## src/rtl/multicycle_ctrl_if.sv

```systemverilog
// Control bundle between the multicycle MIPS controller (master) and its datapath (slave).
// The datapath side supplies opcode, Zero and mem_ready. The controller drives every control strobe back.
interface multicycle_ctrl_if #(
  parameter int COUNT_W = 16
);
  logic [5:0]         opcode;
  logic               Zero;
  logic               mem_ready;
  logic               PCEn;
  logic [1:0]         PCSource;
  logic               IorD;
  logic               MemRead;
  logic               MemWrite;
  logic               IRWrite;
  logic               MemtoReg;
  logic               RegDst;
  logic               RegWrite;
  logic               ALUSrcA;
  logic [1:0]         ALUSrcB;
  logic [1:0]         ALUOp;
  logic               illegal;
  logic [3:0]         state_dbg;
  logic [COUNT_W-1:0] instr_count;

  modport master (
    input  opcode, Zero, mem_ready,
    output PCEn, PCSource, IorD, MemRead, MemWrite, IRWrite, MemtoReg,
           RegDst, RegWrite, ALUSrcA, ALUSrcB, ALUOp, illegal, state_dbg,
           instr_count
  );

  modport slave (
    output opcode, Zero, mem_ready,
    input  PCEn, PCSource, IorD, MemRead, MemWrite, IRWrite, MemtoReg,
           RegDst, RegWrite, ALUSrcA, ALUSrcB, ALUOp, illegal, state_dbg,
           instr_count
  );
endinterface

```

## src/rtl/multicycle_ctrl.sv

```systemverilog
// Multicycle MIPS main control FSM: Moore-decoded datapath strobes, and a PC enable that is combinational in Zero.
// Each instruction takes 2-5 cycles. The FSM stalls in FETCH, MEMRD and MEMWR until mem_ready is high.
module multicycle_ctrl #(
  parameter int COUNT_W = 16
) (
  input  logic              clk,
  input  logic              rst_n,
  multicycle_ctrl_if.master bus
);

  typedef enum logic [3:0] {
    S_FETCH  = 4'd0,
    S_DECODE = 4'd1,
    S_MEMADR = 4'd2,
    S_MEMRD  = 4'd3,
    S_MEMWB  = 4'd4,
    S_MEMWR  = 4'd5,
    S_REXE   = 4'd6,
    S_RWB    = 4'd7,
    S_BRANCH = 4'd8,
    S_JUMP   = 4'd9,
    S_IEXE   = 4'd10,
    S_IWB    = 4'd11
  } state_t;

  localparam logic [5:0] OP_RTYPE = 6'b000000;
  localparam logic [5:0] OP_LW    = 6'b100011;
  localparam logic [5:0] OP_SW    = 6'b101011;
  localparam logic [5:0] OP_BEQ   = 6'b000100;
  localparam logic [5:0] OP_BNE   = 6'b000101;
  localparam logic [5:0] OP_J     = 6'b000010;
  localparam logic [5:0] OP_ADDI  = 6'b001000;

  state_t             state_q, state_d;
  logic [5:0]         op_q, op_d;
  logic               illegal_q, illegal_d;
  logic [COUNT_W-1:0] cnt_q;

  logic       pc_write, pc_write_cond;
  logic [1:0] pc_source;
  logic       iord, mem_read, mem_write, ir_write;
  logic       memto_reg, reg_dst, reg_write, alu_src_a;
  logic [1:0] alu_src_b, alu_op;
  logic       ne;

  always_ff @(posedge clk or negedge rst_n) begin
    if (!rst_n) begin
      state_q   <= S_FETCH;
      op_q      <= 6'd0;
      illegal_q <= 1'b0;
      cnt_q     <= '0;
    end else begin
      state_q   <= state_d;
      op_q      <= op_d;
      illegal_q <= illegal_d;
      if (state_q == S_FETCH && bus.mem_ready)
        cnt_q <= cnt_q + COUNT_W'(1);
    end
  end

  always_comb begin
    state_d       = S_FETCH;
    op_d          = op_q;
    illegal_d     = 1'b0;
    pc_write      = 1'b0;
    pc_write_cond = 1'b0;
    pc_source     = 2'b00;
    iord          = 1'b0;
    mem_read      = 1'b0;
    mem_write     = 1'b0;
    ir_write      = 1'b0;
    memto_reg     = 1'b0;
    reg_dst       = 1'b0;
    reg_write     = 1'b0;
    alu_src_a     = 1'b0;
    alu_src_b     = 2'b00;
    alu_op        = 2'b00;

    case (state_q)
      S_FETCH: begin
        mem_read  = 1'b1;
        alu_src_b = 2'b01;
        ir_write  = bus.mem_ready;
        pc_write  = bus.mem_ready;
        state_d   = bus.mem_ready ? S_DECODE : S_FETCH;
      end
      S_DECODE: begin
        // ALU precomputes the branch target while the opcode is dispatched.
        alu_src_b = 2'b11;
        op_d      = bus.opcode;
        case (bus.opcode)
          OP_RTYPE:      state_d = S_REXE;
          OP_LW, OP_SW:  state_d = S_MEMADR;
          OP_BEQ, OP_BNE: state_d = S_BRANCH;
          OP_J:          state_d = S_JUMP;
          OP_ADDI:       state_d = S_IEXE;
          default: begin
            state_d   = S_FETCH;
            illegal_d = 1'b1;
          end
        endcase
      end
      S_MEMADR: begin
        alu_src_a = 1'b1;
        alu_src_b = 2'b10;
        state_d   = (op_q == OP_LW) ? S_MEMRD : S_MEMWR;
      end
      S_MEMRD: begin
        mem_read = 1'b1;
        iord     = 1'b1;
        state_d  = bus.mem_ready ? S_MEMWB : S_MEMRD;
      end
      S_MEMWB: begin
        reg_write = 1'b1;
        memto_reg = 1'b1;
      end
      S_MEMWR: begin
        mem_write = 1'b1;
        iord      = 1'b1;
        state_d   = bus.mem_ready ? S_FETCH : S_MEMWR;
      end
      S_REXE: begin
        alu_src_a = 1'b1;
        alu_op    = 2'b10;
        state_d   = S_RWB;
      end
      S_RWB: begin
        reg_write = 1'b1;
        reg_dst   = 1'b1;
      end
      S_IEXE: begin
        alu_src_a = 1'b1;
        alu_src_b = 2'b10;
        state_d   = S_IWB;
      end
      S_IWB: begin
        reg_write = 1'b1;
      end
      S_BRANCH: begin
        alu_src_a     = 1'b1;
        alu_op        = 2'b01;
        pc_source     = 2'b01;
        pc_write_cond = 1'b1;
      end
      S_JUMP: begin
        pc_write  = 1'b1;
        pc_source = 2'b10;
      end
      default: state_d = S_FETCH;
    endcase
  end

  // bne inverts the sense of Zero; op_q still holds the opcode latched in DECODE.
  assign ne = (op_q == OP_BNE);

  assign bus.PCEn        = pc_write | (pc_write_cond & (bus.Zero ^ ne));
  assign bus.PCSource    = pc_source;
  assign bus.IorD        = iord;
  assign bus.MemRead     = mem_read;
  assign bus.MemWrite    = mem_write;
  assign bus.IRWrite     = ir_write;
  assign bus.MemtoReg    = memto_reg;
  assign bus.RegDst      = reg_dst;
  assign bus.RegWrite    = reg_write;
  assign bus.ALUSrcA     = alu_src_a;
  assign bus.ALUSrcB     = alu_src_b;
  assign bus.ALUOp       = alu_op;
  assign bus.illegal     = illegal_q;
  assign bus.state_dbg   = state_q;
  assign bus.instr_count = cnt_q;

endmodule

```

## src/flat_wrapper.sv

```systemverilog
// flat-port wrapper written by rule: the top's interface ports become plain ports
module multicycle_ctrl_flat 
#(
  parameter int COUNT_W = 16
)
  (clk, rst_n, bus_opcode, bus_Zero, bus_mem_ready, bus_PCEn, bus_PCSource, bus_IorD, bus_MemRead, bus_MemWrite, bus_IRWrite, bus_MemtoReg, bus_RegDst, bus_RegWrite, bus_ALUSrcA, bus_ALUSrcB, bus_ALUOp, bus_illegal, bus_state_dbg, bus_instr_count);
  multicycle_ctrl_if #(.COUNT_W(COUNT_W)) bus_i ();
  input  logic clk;
  input  logic rst_n;
  input wire logic [$bits(bus_i.opcode)-1:0] bus_opcode;
  input wire logic [$bits(bus_i.Zero)-1:0] bus_Zero;
  input wire logic [$bits(bus_i.mem_ready)-1:0] bus_mem_ready;
  output wire logic [$bits(bus_i.PCEn)-1:0] bus_PCEn;
  output wire logic [$bits(bus_i.PCSource)-1:0] bus_PCSource;
  output wire logic [$bits(bus_i.IorD)-1:0] bus_IorD;
  output wire logic [$bits(bus_i.MemRead)-1:0] bus_MemRead;
  output wire logic [$bits(bus_i.MemWrite)-1:0] bus_MemWrite;
  output wire logic [$bits(bus_i.IRWrite)-1:0] bus_IRWrite;
  output wire logic [$bits(bus_i.MemtoReg)-1:0] bus_MemtoReg;
  output wire logic [$bits(bus_i.RegDst)-1:0] bus_RegDst;
  output wire logic [$bits(bus_i.RegWrite)-1:0] bus_RegWrite;
  output wire logic [$bits(bus_i.ALUSrcA)-1:0] bus_ALUSrcA;
  output wire logic [$bits(bus_i.ALUSrcB)-1:0] bus_ALUSrcB;
  output wire logic [$bits(bus_i.ALUOp)-1:0] bus_ALUOp;
  output wire logic [$bits(bus_i.illegal)-1:0] bus_illegal;
  output wire logic [$bits(bus_i.state_dbg)-1:0] bus_state_dbg;
  output wire logic [$bits(bus_i.instr_count)-1:0] bus_instr_count;
  assign bus_i.opcode = bus_opcode;
  assign bus_i.Zero = bus_Zero;
  assign bus_i.mem_ready = bus_mem_ready;
  assign bus_PCEn = bus_i.PCEn;
  assign bus_PCSource = bus_i.PCSource;
  assign bus_IorD = bus_i.IorD;
  assign bus_MemRead = bus_i.MemRead;
  assign bus_MemWrite = bus_i.MemWrite;
  assign bus_IRWrite = bus_i.IRWrite;
  assign bus_MemtoReg = bus_i.MemtoReg;
  assign bus_RegDst = bus_i.RegDst;
  assign bus_RegWrite = bus_i.RegWrite;
  assign bus_ALUSrcA = bus_i.ALUSrcA;
  assign bus_ALUSrcB = bus_i.ALUSrcB;
  assign bus_ALUOp = bus_i.ALUOp;
  assign bus_illegal = bus_i.illegal;
  assign bus_state_dbg = bus_i.state_dbg;
  assign bus_instr_count = bus_i.instr_count;
  multicycle_ctrl #(.COUNT_W(COUNT_W)) u_core (.clk(clk), .rst_n(rst_n), .bus(bus_i));
endmodule
```

## config.mk

```make
export PLATFORM = asap7
export DESIGN_NAME = multicycle_ctrl_flat
export DESIGN_NICKNAME = d
export VERILOG_FILES = /design/src/rtl/multicycle_ctrl_if.sv /design/src/rtl/multicycle_ctrl.sv /design/src/flat_wrapper.sv
export SDC_FILE = /design/constraint.sdc
export NUM_CORES = 1
export LEC_CHECK = 0
export ABC_CLOCK_PERIOD_IN_PS = 210
export BUFFER_PORTS_ARGS = -buffer_cell BUFx4_ASAP7_75t_R
export CAP_MARGIN = 30
export CELL_PAD_IN_SITES_DETAIL_PLACEMENT = 0
export CELL_PAD_IN_SITES_GLOBAL_PLACEMENT = 1
export CORE_UTILIZATION = 38
export CORNER = BC
export CTS_BUF_LIST = BUFx16f_ASAP7_75t_R
export CTS_CLUSTER_DIAMETER = 5
export DETAILED_ROUTE_END_ITERATION = 7
export PLACE_DENSITY = 0.87
export SYNTH_ARGS = -nofsm -noshare
export SYNTH_HDL_FRONTEND = slang
export SYNTH_SLANG_ARGS = --single-unit
```

## constraint.sdc

```tcl
# times in ps, capacitances in fF
create_clock -name clk -period 210 [get_ports clk]
set_input_delay 0 -clock clk [delete_from_list [all_inputs] [get_ports clk]]
set_output_delay 0 -clock clk [all_outputs]
set_load 2 [all_outputs]
```

Yosys cells after proc, flatten, opt, wreduce, memory -nomap -nowiden

Index checks and enable logic that the tools add are counted.

$add $sub $neg: 1
Equality and inequality tests: 19
Muxes and demuxes: 21
Bitwise logic cells: 3
Reductions and logical operators: 11

Operators by type and width:

| cell                    | number |
|---|---|
| $pmux W4 S7             | 1 |
| $pmux W4 S5             | 1 |
| $eq A6 B3 Y1 const B    | 3 |
| $eq A6 B6 Y1 const B    | 3 |
| $add A16 B1 Y16 const B | 1 |
| $eq A4 B3 Y1 const B    | 4 |
| $eq A4 B4 Y1 const B    | 4 |
| $mux W1                 | 12 |
| $reduce_or A2 Y1        | 5 |
| $mux W3                 | 3 |
| $eq A4 B2 Y1 const B    | 2 |
| $pmux W2 S2             | 2 |
| $reduce_or A7 Y1        | 1 |
| $eq A6 B2 Y1 const B    | 1 |
| $eq A6 B4 Y1 const B    | 1 |
| $logic_not A6 Y1        | 1 |
| $pmux W2 S3             | 1 |
| $eq A4 B1 Y1 const B    | 1 |
| $logic_not A4 Y1        | 1 |
| $reduce_or A4 Y1        | 1 |
| $reduce_or A3 Y1        | 1 |
| $pmux W1 S2             | 1 |
| $and A1 B1 Y1           | 1 |
| $logic_and A1 B1 Y1     | 1 |
| other kinds (2)         | 2 |

Bits in registers: 27
Bits of input ports: 10

Depth between registers and ports, before layout

Gate-level depths: netlist (run 1).

Word-level depth: 4
Mapped depth: 7
Gate-level depth less buffers: 5

Worst setup path before layout (run 1)

Ideal clock, no wire load.

Kind: register to register
From: reg u_core.state_q[1] (netlist: u_core.bus.state_dbg[1])
To: reg u_core.cnt_q[15] (netlist: u_core.bus.instr_count[15])
Setup time: 15.3 ps
Arrival time: 208.0 ps
Required time: 194.7 ps
Slack: -13.3 ps
Cell stages (with the launch flop): 7
Path buffers: 1
Cell sequence: DFFASRHQNx1 -> INVx2 -> OR5x1 -> OR5x1 -> BUFx3 -> OR5x1 -> XNOR2x1

Word-level cells in the longest chain between the ends: 2

RTL lines:

| what                     | RTL line              | text |
|---|---|---|
| start: declaration       | multicycle_ctrl.sv:34 | `state_t state_q, state_d;` |
| start signal: assignment | multicycle_ctrl.sv:53 | `state_q <= state_d;` |
| $logic_not A4 Y1         | multicycle_ctrl.sv:56 | `if (state_q == S_FETCH && bus.mem_ready)` |
| $logic_and A1 B1 Y1      | multicycle_ctrl.sv:56 |  |
| end signal: assignment   | multicycle_ctrl.sv:57 | `cnt_q <= cnt_q + COUNT_W'(1);` |
| end: declaration         | multicycle_ctrl.sv:37 | `logic [COUNT_W-1:0] cnt_q;` |

No other way between the ends.
A chain may end at the register's enable or synchronous reset.

Final worst setup path (run 1)

From: reg u_core.state_q[2] (netlist: u_core.bus.state_dbg[2])
To: reg u_core.cnt_q[8] (netlist: u_core.bus.instr_count[8])

Same word-level chain as after synthesis.

==> impl_metrics.json, run 1 <==
{
  "route.detailed.wl_per_inst_um": 1.48,
  "r2r.worst_path.cells": 5,
  "post_synth_instance_area_sq_um": 24.0,
  "synth_top_area_share_pct": 42.6,
  "critical_path_buf_inv_count": 0,
  "postSynthCellCount": 178,
  "arrival_ps": 219,
  "ys.flop_type": "DFFASRHQNx1",
  "placement.io_buffers": 45,
  "grt_use_total_pct": 6.18,
  "ratio_of_cells_with_drive_above_1_in_the_final_layout_pct": 42.6,
  "grt_max_degree": 28,
  "sequential_element_share_of_the_synthesized_area_pct": 42.6,
  "floorplan.initialDensity_pct": 38.9,
  "cts_tree": "built",
  "crit_path_cell_trace": "NAND2x2, OR5x1, OR5x1, OR3x1, XNOR2x2",
  "crit_path_top_delay_cell": "DFFASRHQNx1",
  "flop_and_latch_count_out_of_synthesis": 27,
  "worstPathMaxFanout": 4,
  "drv.max_cap_violation_count": 0,
  "die_area_sq_um": 99.0,
  "worst_path_largest_cell_delay_ps": 48,
  "synth_common_cells": "DFFASRHQNx1, INVx1, OR3x1",
  "dieHeight_um": 9.95,
  "final_net_count": 274,
  "vias": 1800,
  "share_of_total_power_in_combinational_logic_pct": 38.7,
  "min_clock_period_post_route_ps": 203,
  "synth_top_area_cell": "DFFASRHQNx1",
  "synth_most_common_cell": "DFFASRHQNx1",
  "drc": 0,
  "timing_worst_slew_pin_value_ps": 90.5,
  "timing.slew.headroom_pct": 71.7,
  "cts_hold_buf": 8,
  "switching_share_pct": 31.4,
  "dr.first_iter.drc_count": 59,
  "total_power_mw": 0.761,
  "synth-async-reset-ratio_pct": 100,
  "timing.critical_path.max_delay_family": "simple AND/OR/NAND/NOR gates",
  "hp-class": "primary input to flip-flop",
  "maxClockFrequency_mhz": 4920,
  "stdcell_area_sq_um": 33.3,
  "slew_violations": 0,
  "area_delta_synth_final_pct": 38.5,
  "utilization_pct": 53.9,
  "grt_pass1_vias": 1767,
  "routed_wl_um": 474,
  "tritoncts_num_sinks": 27,
  "finalNonFillerCells": 321,
  "grt_setup_unrepaired": "no",
  "place_hpwl_um": 371,
  "r2r_start": "u_core.bus.state_dbg[2]",
  "grt_first_pass_wirelength_um": 782,
  "total_setup_buffers_inserted_after_cts": 0,
  "final_min_period_over_clock_period_pct": 96.7,
  "synth_warnings": 1,
  "worst_r2r_endpoint": "u_core.bus.instr_count[8]",
  "inserted_diodes": 0,
  "vias_per_cell": 5.61,
  "place.detailed.instances": 309,
  "power.leakage_nw": 20.1,
  "path_common_cell": "OR5x1",
  "placeableCoreArea_sq_um": 61.7,
  "post_route_clock_skew_ps": 1.53,
  "worst-r2r-setup-slack_ps": 7,
  "powerDensity_nw_per_um2": 22900,
  "cts_made_buffers": 3,
  "cts.reportedPaths.clkPinSlew_ps": 9,
  "final_hold_viol_count": 0,
  "worst_ep_required_time_ps": 226,
  "finalWeightedCongestion": 0.535,
  "pwr-share-seq_pct": 34.9,
  "clk_latency_ps": 29,
  "power_frac_clock_pct": 26.4,
  "overall_die_width_um": 9.95,
  "min-delay-start": "bus_opcode[5]",
  "drt_pre_antenna_iters": 4,
  "worstHoldEndpoint": "u_core.op_q[5]",
  "cts.path.max_buffers": 2,
  "netlist-cell-type-count": 27,
  "floorplan.rows": 29,
  "placed_cell_area_sq_um": 31.7,
  "power.switching_mw": 0.239,
  "ys_top_cells_by_area": "DFFASRHQNx1, XNOR2x2, OR3x1",
  "detail-route-antenna-nets": 0,
  "internal-power_mw": 0.522,
  "synth_area_per_cell_sq_um": 0.135,
  "global_route.overflow_total": 0,
  "worstHoldPathCells": 3,
  "final-setup-viol-count": 0,
  "peakVddDrop_uv": 7490,
  "cts-htree-levels": 1,
  "pin_count": 46,
  "critical_path.endpoint_type": "flip-flop",
  "criticalPathCategory": "flip-flop to flip-flop",
  "status": "completed",
  "ctsResizeCount": 0,
  "cts-root-buf": "BUFx16f",
  "crit_path_start_kind": "flip-flop"
}
==> logic make-up (layout without fill, tap and decap cells) <==
group,Yosys count,after routing,share of synthesized area (%)
simple gates,72,72,27.4
buf+inv,35,94,7.89
compound gates,28,28,11.8
flops,27,27,42.6
xor+xnor,15,15,10.1
other cells,1,27,0.182
==> metal layers <==
| metal | global-route usage, % | wire, um | vias up | part of all wire (%) |
|---|---|---|---|---|
| M1 | - | - | 720 | - |
| M2 | 13.3 | 185 | 964 | 39 |
| M3 | 12.4 | 237 | 83 | 50 |
| M4 | 1.65 | 27 | 33 | 5.7 |
| M5 | 2.89 | 24 | 0 | 5.1 |
| M6 | 0 | 0 | 0 | 0 |
| M7 | 0 | 0 | - | 0 |
==> power by group through the flow <==
stage | clock network, mW | registers, mW | logic (mW)
2_1_floorplan | 0 | 0.265 | 0.188
3_3_place_gp | 0 | 0.267 | 0.290
3_5_place_dp | 0 | 0.268 | 0.292
4_1_cts | 0.203 | 0.265 | 0.296
5_1_grt | 0.209 | 0.268 | 0.307
6_report | 0.201 | 0.266 | 0.294
==> worst min-delay path, cell delays in order <==
cell and delay (ps):
BUFx2 10, BUFx4 18, AO21x1 15
==> stage by stage <==
step | hold WS, ps | setup TNS, ps | worst slack [ps]
floorplan | -16.9 | -37.0 | -9.53
global placement | 10.1 | 0 | 10.3
detailed placement | 10.2 | 0 | 9.04
CTS | 1.61 | 0 | 6.86
global route | 2.23 | 0 | 3.46
finish | 2.79 | 0 | 6.92
==> cell type report <==
class	instances	area, sq um
Inverter	26	1.15
Tie cell	27	1.18
Sequential cell	27	10.2
Clock inverter	1	0.0583
Multi-Input combinational cell	115	11.9
Timing Repair Buffer	64	6.14
Tap cell	58	1.69
Clock buffer	3	0.962
Fill cell	327	28.5
==> registers in the layout, summed over array words and instances (netlist names) <==
| register | count |
|---|---|
| u_core.bus.instr_count | 16 |
| u_core.op_q | 6 |
| u_core.bus.state_dbg | 4 |
| u_core.bus.illegal | 1 |
==> layout by cell type (no fill, tap or decap), drive strengths merged, types with 8 or more instances in the layout <==
cell type,netlist,layout
XNOR2,14,14
NOR2,9,9
BUF,9,67
DFFASRHQN,27,27
AO21,12,12
INV,26,27
OA21,8,8
TIEHI,1,27
AND2,12,12
OR3,16,16
NAND2,11,11
==> worst max-delay path by stage <==
stage | startpoint | to | cells past startpoint
3_3_place_gp | u_core.bus.state_dbg[2] | u_core.bus.instr_count[8] | 5
2_1_floorplan | u_core.bus.state_dbg[1] | u_core.bus.instr_count[13] | 6
4_1_cts | u_core.bus.state_dbg[2] | u_core.bus.instr_count[8] | 5
3_5_place_dp | u_core.bus.state_dbg[2] | u_core.bus.instr_count[8] | 5
5_1_grt | u_core.bus.state_dbg[2] | u_core.bus.instr_count[13] | 5
6_report | u_core.bus.state_dbg[2] | u_core.bus.instr_count[8] | 5
Note: power is estimated with default switching activity, not from simulation.
==> run 2: changes to the inputs <==
Settings changed: SETUP_SLACK_MARGIN set to 10.0.
==> impl_metrics.json, run 2 (synthesis results as in run 1) <==
{
  "finalNonFillerCells": 323,
  "floorplan.initialDensity_pct": 38.9,
  "global_route.overflow_total": 0,
  "status": "completed",
  "routed_wl_um": 479,
  "power.leakage_nw": 20.4,
  "ctsResizeCount": 0,
  "final_common_cell": "BUFx4",
  "peakVddDrop_uv": 7240,
  "min_clock_period_post_route_ps": 202,
  "sequential_cell_area_sq_um": 10.2,
  "tritoncts_num_sinks": 27,
  "timing.setup.tns_ps": 0,
  "clk_latency_ps": 29,
  "worstHoldEndpoint": "u_core.op_q[5]",
  "drt_pre_antenna_iters": 3,
  "placeableCoreArea_sq_um": 61.7,
  "cts_made_buffers": 3,
  "worst_r2r_endpoint": "u_core.bus.instr_count[8]",
  "floorplan.rows": 29,
  "cts-htree-levels": 1,
  "r2r_start": "u_core.bus.state_dbg[2]",
  "worstHoldPathCells": 3,
  "slew_violations": 0,
  "place.detailed.instances": 309,
  "worst_ep_required_time_ps": 225,
  "cts.reportedPaths.clkPinSlew_ps": 9,
  "grt_pass1_vias": 1747,
  "crit_path_start_kind": "flip-flop",
  "finalWeightedCongestion": 0.530,
  "final.fill_count": 347,
  "crit_path_top_delay_cell": "DFFASRHQNx1",
  "placement.io_buffers": 45,
  "final-setup-viol-count": 0,
  "arrival_ps": 217,
  "criticalPathCategory": "flip-flop to flip-flop",
  "dieHeight_um": 9.95,
  "worst_path_largest_cell_delay_ps": 48,
  "final_min_period_over_clock_period_pct": 96.0,
  "inserted_diodes": 0,
  "detail-route-antenna-nets": 0,
  "drc": 0,
  "multi_input_area_sq_um": 11.9,
  "final_hold_viol_count": 0,
  "placed_cell_area_sq_um": 31.7,
  "crit_path_cell_trace": "NAND2x2, OR5x1, OR5x1, OR3x1, XNOR2x2",
  "place_hpwl_um": 379,
  "pin_count": 46,
  "grt_setup_unrepaired": "yes",
  "min-delay-start": "bus_opcode[5]",
  "largest_register_ffs": 16,
  "cts-root-buf": "BUFx16f",
  "maxClockFrequency_mhz": 4960,
  "vias": 1845,
  "overall_die_width_um": 9.95,
  "powerDensity_nw_per_um2": 22700,
  "grt_use_total_pct": 5.98,
  "die_area_sq_um": 99.0,
  "timing.slew.headroom_pct": 71.3,
  "grt_first_pass_wirelength_um": 775,
  "commonest_non_fill_non_tap_cells_in_the_layout": "BUFx4, DFFASRHQNx1, TIEHIx1",
  "drv.max_cap_violation_count": 0,
  "fin_worst_hold_slack_ps": 4.68,
  "final_net_count": 276,
  "path_common_cell": "OR5x1",
  "worstPathMaxFanout": 4,
  "timing_worst_slew_pin_value_ps": 91.8,
  "cts.path.max_buffers": 2,
  "grt_max_degree": 28,
  "dr.first_iter.drc_count": 31,
  "hp-class": "primary input to flip-flop",
  "stdcell_area_sq_um": 33.4,
  "worst-r2r-setup-slack_ps": 8,
  "ratio_of_cells_with_drive_above_1_in_the_final_layout_pct": 42.6,
  "r2r.worst_path.cells": 5,
  "area_delta_synth_final_pct": 39.1,
  "vias_per_cell": 5.71,
  "post_route_clock_skew_ps": 1.57,
  "critical_path.endpoint_type": "flip-flop",
  "cts_tree": "built",
  "route.detailed.wl_per_inst_um": 1.48
}
==> run 2: changes by cell type in the layout (fill, tap and decap cells not counted) <==
cell / previous run / this run
INVx1: 25 / 26
BUFx3: 11 / 13
INVx2: 2 / 1
==> run 2: where the power goes <==
part           total (mW)  leakage, nW  switching (mW)  internal (mW)
combinational       0.295         16.4           0.125          0.169
sequential          0.265         3.02          0.0438          0.221
clock               0.199        0.995          0.0674          0.132
total               0.759         20.4           0.236          0.522
==> run 2: metal layers <==
layer / wire (um) / GRT usage (%) / vias to the layer above
M1: - / - / 726
M3: 251 / 12.9 / 80
M6: 0 / 0 / 0
M7: 0 / 0 / -
M2: 178 / 12.2 / 1010
M5: 20 / 2.11 / 0
M4: 29 / 1.70 / 29
==> run 2: final cells by class <==
type / instances / area share (%)
Clock buffer: 3 / 2.88
Clock inverter: 1 / 0.131
Timing Repair Buffer: 66 / 18.9
Tie cell: 27 / 3.53
Tap cell: 58 / 5.06
Sequential cell: 27 / 30.6
Multi-Input combinational cell: 115 / 35.5
Inverter: 26 / 3.45
==> run 2: per-stage QoR <==
stage	worst slack (ps)	power [mW]	util, %
finish	8.44	0.759	54.2
global route	4.37	0.780	54.2
CTS	8.77	0.762	53.9
detailed placement	7.76	0.559	51.3
global placement	9.94	0.557	51.3
floorplan	-9.53	0.453	-
==> run 2: what timing repair did <==
item | in CTS | in global routing
gates cloned | 0 | 0
endpoints found under the hold margin | 35 | 0
setup buffers | 0 | 2
pin swaps | 2 | 6
hold buffers | 8 | 0
setup endpoints to repair | 3 | 8
==> run 2: worst max-delay path by stage <==
| stage | from | end | slack (ps) | depth (start not counted) |
|---|---|---|---|---|
| 6_report | u_core.bus.state_dbg[2] | u_core.bus.instr_count[8] | 8 | 5 |
| 4_1_cts | u_core.bus.state_dbg[2] | u_core.bus.instr_count[13] | 9 | 5 |
| 5_1_grt | u_core.bus.state_dbg[2] | u_core.bus.instr_count[13] | 4 | 5 |
| 3_5_place_dp | u_core.bus.state_dbg[2] | u_core.bus.instr_count[8] | 8 | 5 |
| 2_1_floorplan | u_core.bus.state_dbg[1] | u_core.bus.instr_count[13] | -10 | 6 |
| 3_3_place_gp | u_core.bus.state_dbg[2] | u_core.bus.instr_count[8] | 10 | 5 |
==> run 2: worst max-delay path, delay by kind of cell (launching register included) <==
family / cells / cell delay [ps]
DFF: 1 / 48
xor gates and xnor gates: 1 / 21
and+or+nand+nor: 4 / 119
==> run 3: changes to the inputs <==
==> constraint.sdc (replaced) <==
# times in ps, capacitances in fF
create_clock -name clk -period 210 [get_ports clk]
set_input_delay 0 -clock clk [delete_from_list [all_inputs] [get_ports clk]]
set_output_delay 0 -clock clk [all_outputs]
set_load 1 [all_outputs]
==> impl_metrics.json, run 3 (synthesis results as in run 1) <==
{
  "fin_worst_hold_slack_ps": 1.73,
  "route.detailed.wl_per_inst_um": 1.39,
  "arrival_ps": 199,
  "floorplan.rows": 29,
  "critical_path.endpoint_type": "output pin",
  "tritoncts_num_sinks": 27,
  "power.switching_mw": 0.223,
  "floorplan.initialDensity_pct": 38.9,
  "routed_wl_um": 450,
  "dieHeight_um": 9.95,
  "placed_cell_area_sq_um": 31.7,
  "worstPathMaxFanout": 16,
  "worst_ep_required_time_ps": 210,
  "switching_share_pct": 29.9,
  "drv.max_cap_violation_count": 0,
  "timing_worst_slew_pin_value_ps": 84.9,
  "final_net_count": 277,
  "largest_register_ffs": 16,
  "post-place-ws_ps": 13.2,
  "worst_r2r_endpoint": "u_core.bus.instr_count[13]",
  "cts.path.max_buffers": 2,
  "status": "completed",
  "final.fill_count": 309,
  "cts.reportedPaths.clkPinSlew_ps": 11,
  "overall_die_width_um": 9.95,
  "peakVddDrop_uv": 6350,
  "grt_use_total_pct": 5.73,
  "final_hold_viol_count": 0,
  "maxClockFrequency_mhz": 5030,
  "r2r_start": "u_core.bus.state_dbg[2]",
  "place.detailed.instances": 309,
  "utilization_pct": 54.5,
  "grt_max_degree": 28,
  "finalWeightedCongestion": 0.516,
  "stdcell_area_sq_um": 33.6,
  "worst-r2r-setup-slack_ps": 14,
  "die_area_sq_um": 99.0,
  "r2r.worst_path.cells": 5,
  "grt_pass1_vias": 1663,
  "inserted_diodes": 0,
  "final_min_period_over_clock_period_pct": 94.6,
  "commonest_non_fill_non_tap_cells_in_the_layout": "BUFx4, DFFASRHQNx1, TIEHIx1",
  "ratio_of_cells_with_drive_above_1_in_the_final_layout_pct": 43.2,
  "pin_count": 46,
  "min_clock_period_post_route_ps": 199,
  "final_common_cell": "BUFx4",
  "drt_pre_antenna_iters": 3,
  "cts_made_buffers": 3,
  "min-delay-start": "bus_opcode[5]",
  "cts-root-buf": "BUFx16f",
  "dr.first_iter.drc_count": 22,
  "vias": 1808,
  "placement.io_buffers": 45,
  "powerDensity_nw_per_um2": 22200,
  "detail-route-antenna-nets": 0,
  "worstHoldEndpoint": "u_core.op_q[5]",
  "global_route.overflow_total": 0,
  "slew_violations": 0,
  "pwr-share-seq_pct": 35.5,
  "criticalPathCategory": "flip-flop to output pin",
  "worstHoldPathCells": 3,
  "power_frac_clock_pct": 26.9,
  "grt_first_pass_wirelength_um": 746,
  "finalNonFillerCells": 324,
  "hp-class": "primary input to flip-flop",
  "grt_setup_unrepaired": "yes",
  "timing.slew.headroom_pct": 73.5,
  "drc": 0,
  "worst_slack_ps": 11.3,
  "internal-power_mw": 0.522,
  "area_delta_synth_final_pct": 40.0,
  "vias_per_cell": 5.58,
  "cts_tree": "built",
  "place_hpwl_um": 357,
  "clk_latency_ps": 30,
  "final-setup-viol-count": 0,
  "crit_path_start_kind": "flip-flop",
  "post_route_clock_skew_ps": 2.56,
  "placeableCoreArea_sq_um": 61.7,
  "cts-htree-levels": 1,
  "share_of_total_power_in_combinational_logic_pct": 37.6,
  "power.leakage_nw": 20.6
}
-- run 3: cell types whose count changed in the layout (fill, tap and decap cells not counted), sizes merged --
| cell | change |
|---|---|
| BUF | +1 |
-- run 3: layout make-up --
class	count	area (sq um)	area share, %
multi-input combinational	115	11.9	35.4
sequential	27	10.2	30.4
timing repair buffer	67	6.46	19.2
tap	58	1.69	5.03
tie	27	1.18	3.51
inverter	26	1.15	3.42
clock buffer	3	0.962	2.86
clock inverter	1	0.0437	0.130
-- run 3: how the worst max path moves through the flow --
| stage | slack, ps | depth (start not counted) | end | start |
|---|---|---|---|---|
| 5_1_grt | 6 | 6 | bus_PCEn | u_core.bus.state_dbg[2] |
| 4_1_cts | 10 | 5 | u_core.bus.instr_count[8] | u_core.bus.state_dbg[3] |
| 2_1_floorplan | -6 | 6 | u_core.bus.instr_count[13] | u_core.bus.state_dbg[1] |
| 6_report | 11 | 6 | bus_PCEn | u_core.bus.state_dbg[2] |
| 3_3_place_gp | 15 | 5 | u_core.bus.instr_count[8] | u_core.bus.state_dbg[2] |
| 3_5_place_dp | 13 | 5 | u_core.bus.instr_count[8] | u_core.bus.state_dbg[2] |
-- run 3: layer usage --
layer | up-vias | global-route usage (%) | routed length [um]
M1 | 727 | - | -
M6 | 0 | 0 | 0
M5 | 0 | 1.98 | 19
M3 | 115 | 11.2 | 211
M7 | - | 0 | 0
M4 | 27 | 1.78 | 45
M2 | 939 | 13.0 | 174
-- run 3: worst max-delay path, stage by stage, from the launching register on --
cell         delay [ps]
DFFASRHQNx1          49
BUFx3                29
NAND2x1              20
NOR2x1               16
AND2x2               18
OR3x1                20
BUFx4                18
-- run 3: repair_timing --
item,CTS,global route
gates cloned,0,0
setup buffers,1,2
resized for setup,1,1
setup endpoints to repair,1,7
hold endpoints to repair,35,0
pin swaps,0,6
hold buffers,8,0
-- run 3: stage by stage --
| stage | power (mW) | setup TNS (ps) |
|---|---|---|
| after floorplan | 0.439 | -19.9 |
| after global placement | 0.543 | 0 |
| after detailed placement | 0.544 | 0 |
| after CTS | 0.748 | 0 |
| after global routing | 0.768 | 0 |
| final | 0.745 | 0 |
-- run 3: power by group through the flow --
stage | clock [mW] | sequential [mW] | combinational (mW)
after CTS | 0.201 | 0.265 | 0.282
final | 0.200 | 0.265 | 0.281
after global placement | 0 | 0.267 | 0.276
after floorplan | 0 | 0.265 | 0.174
after global routing | 0.208 | 0.267 | 0.293
after detailed placement | 0 | 0.267 | 0.277
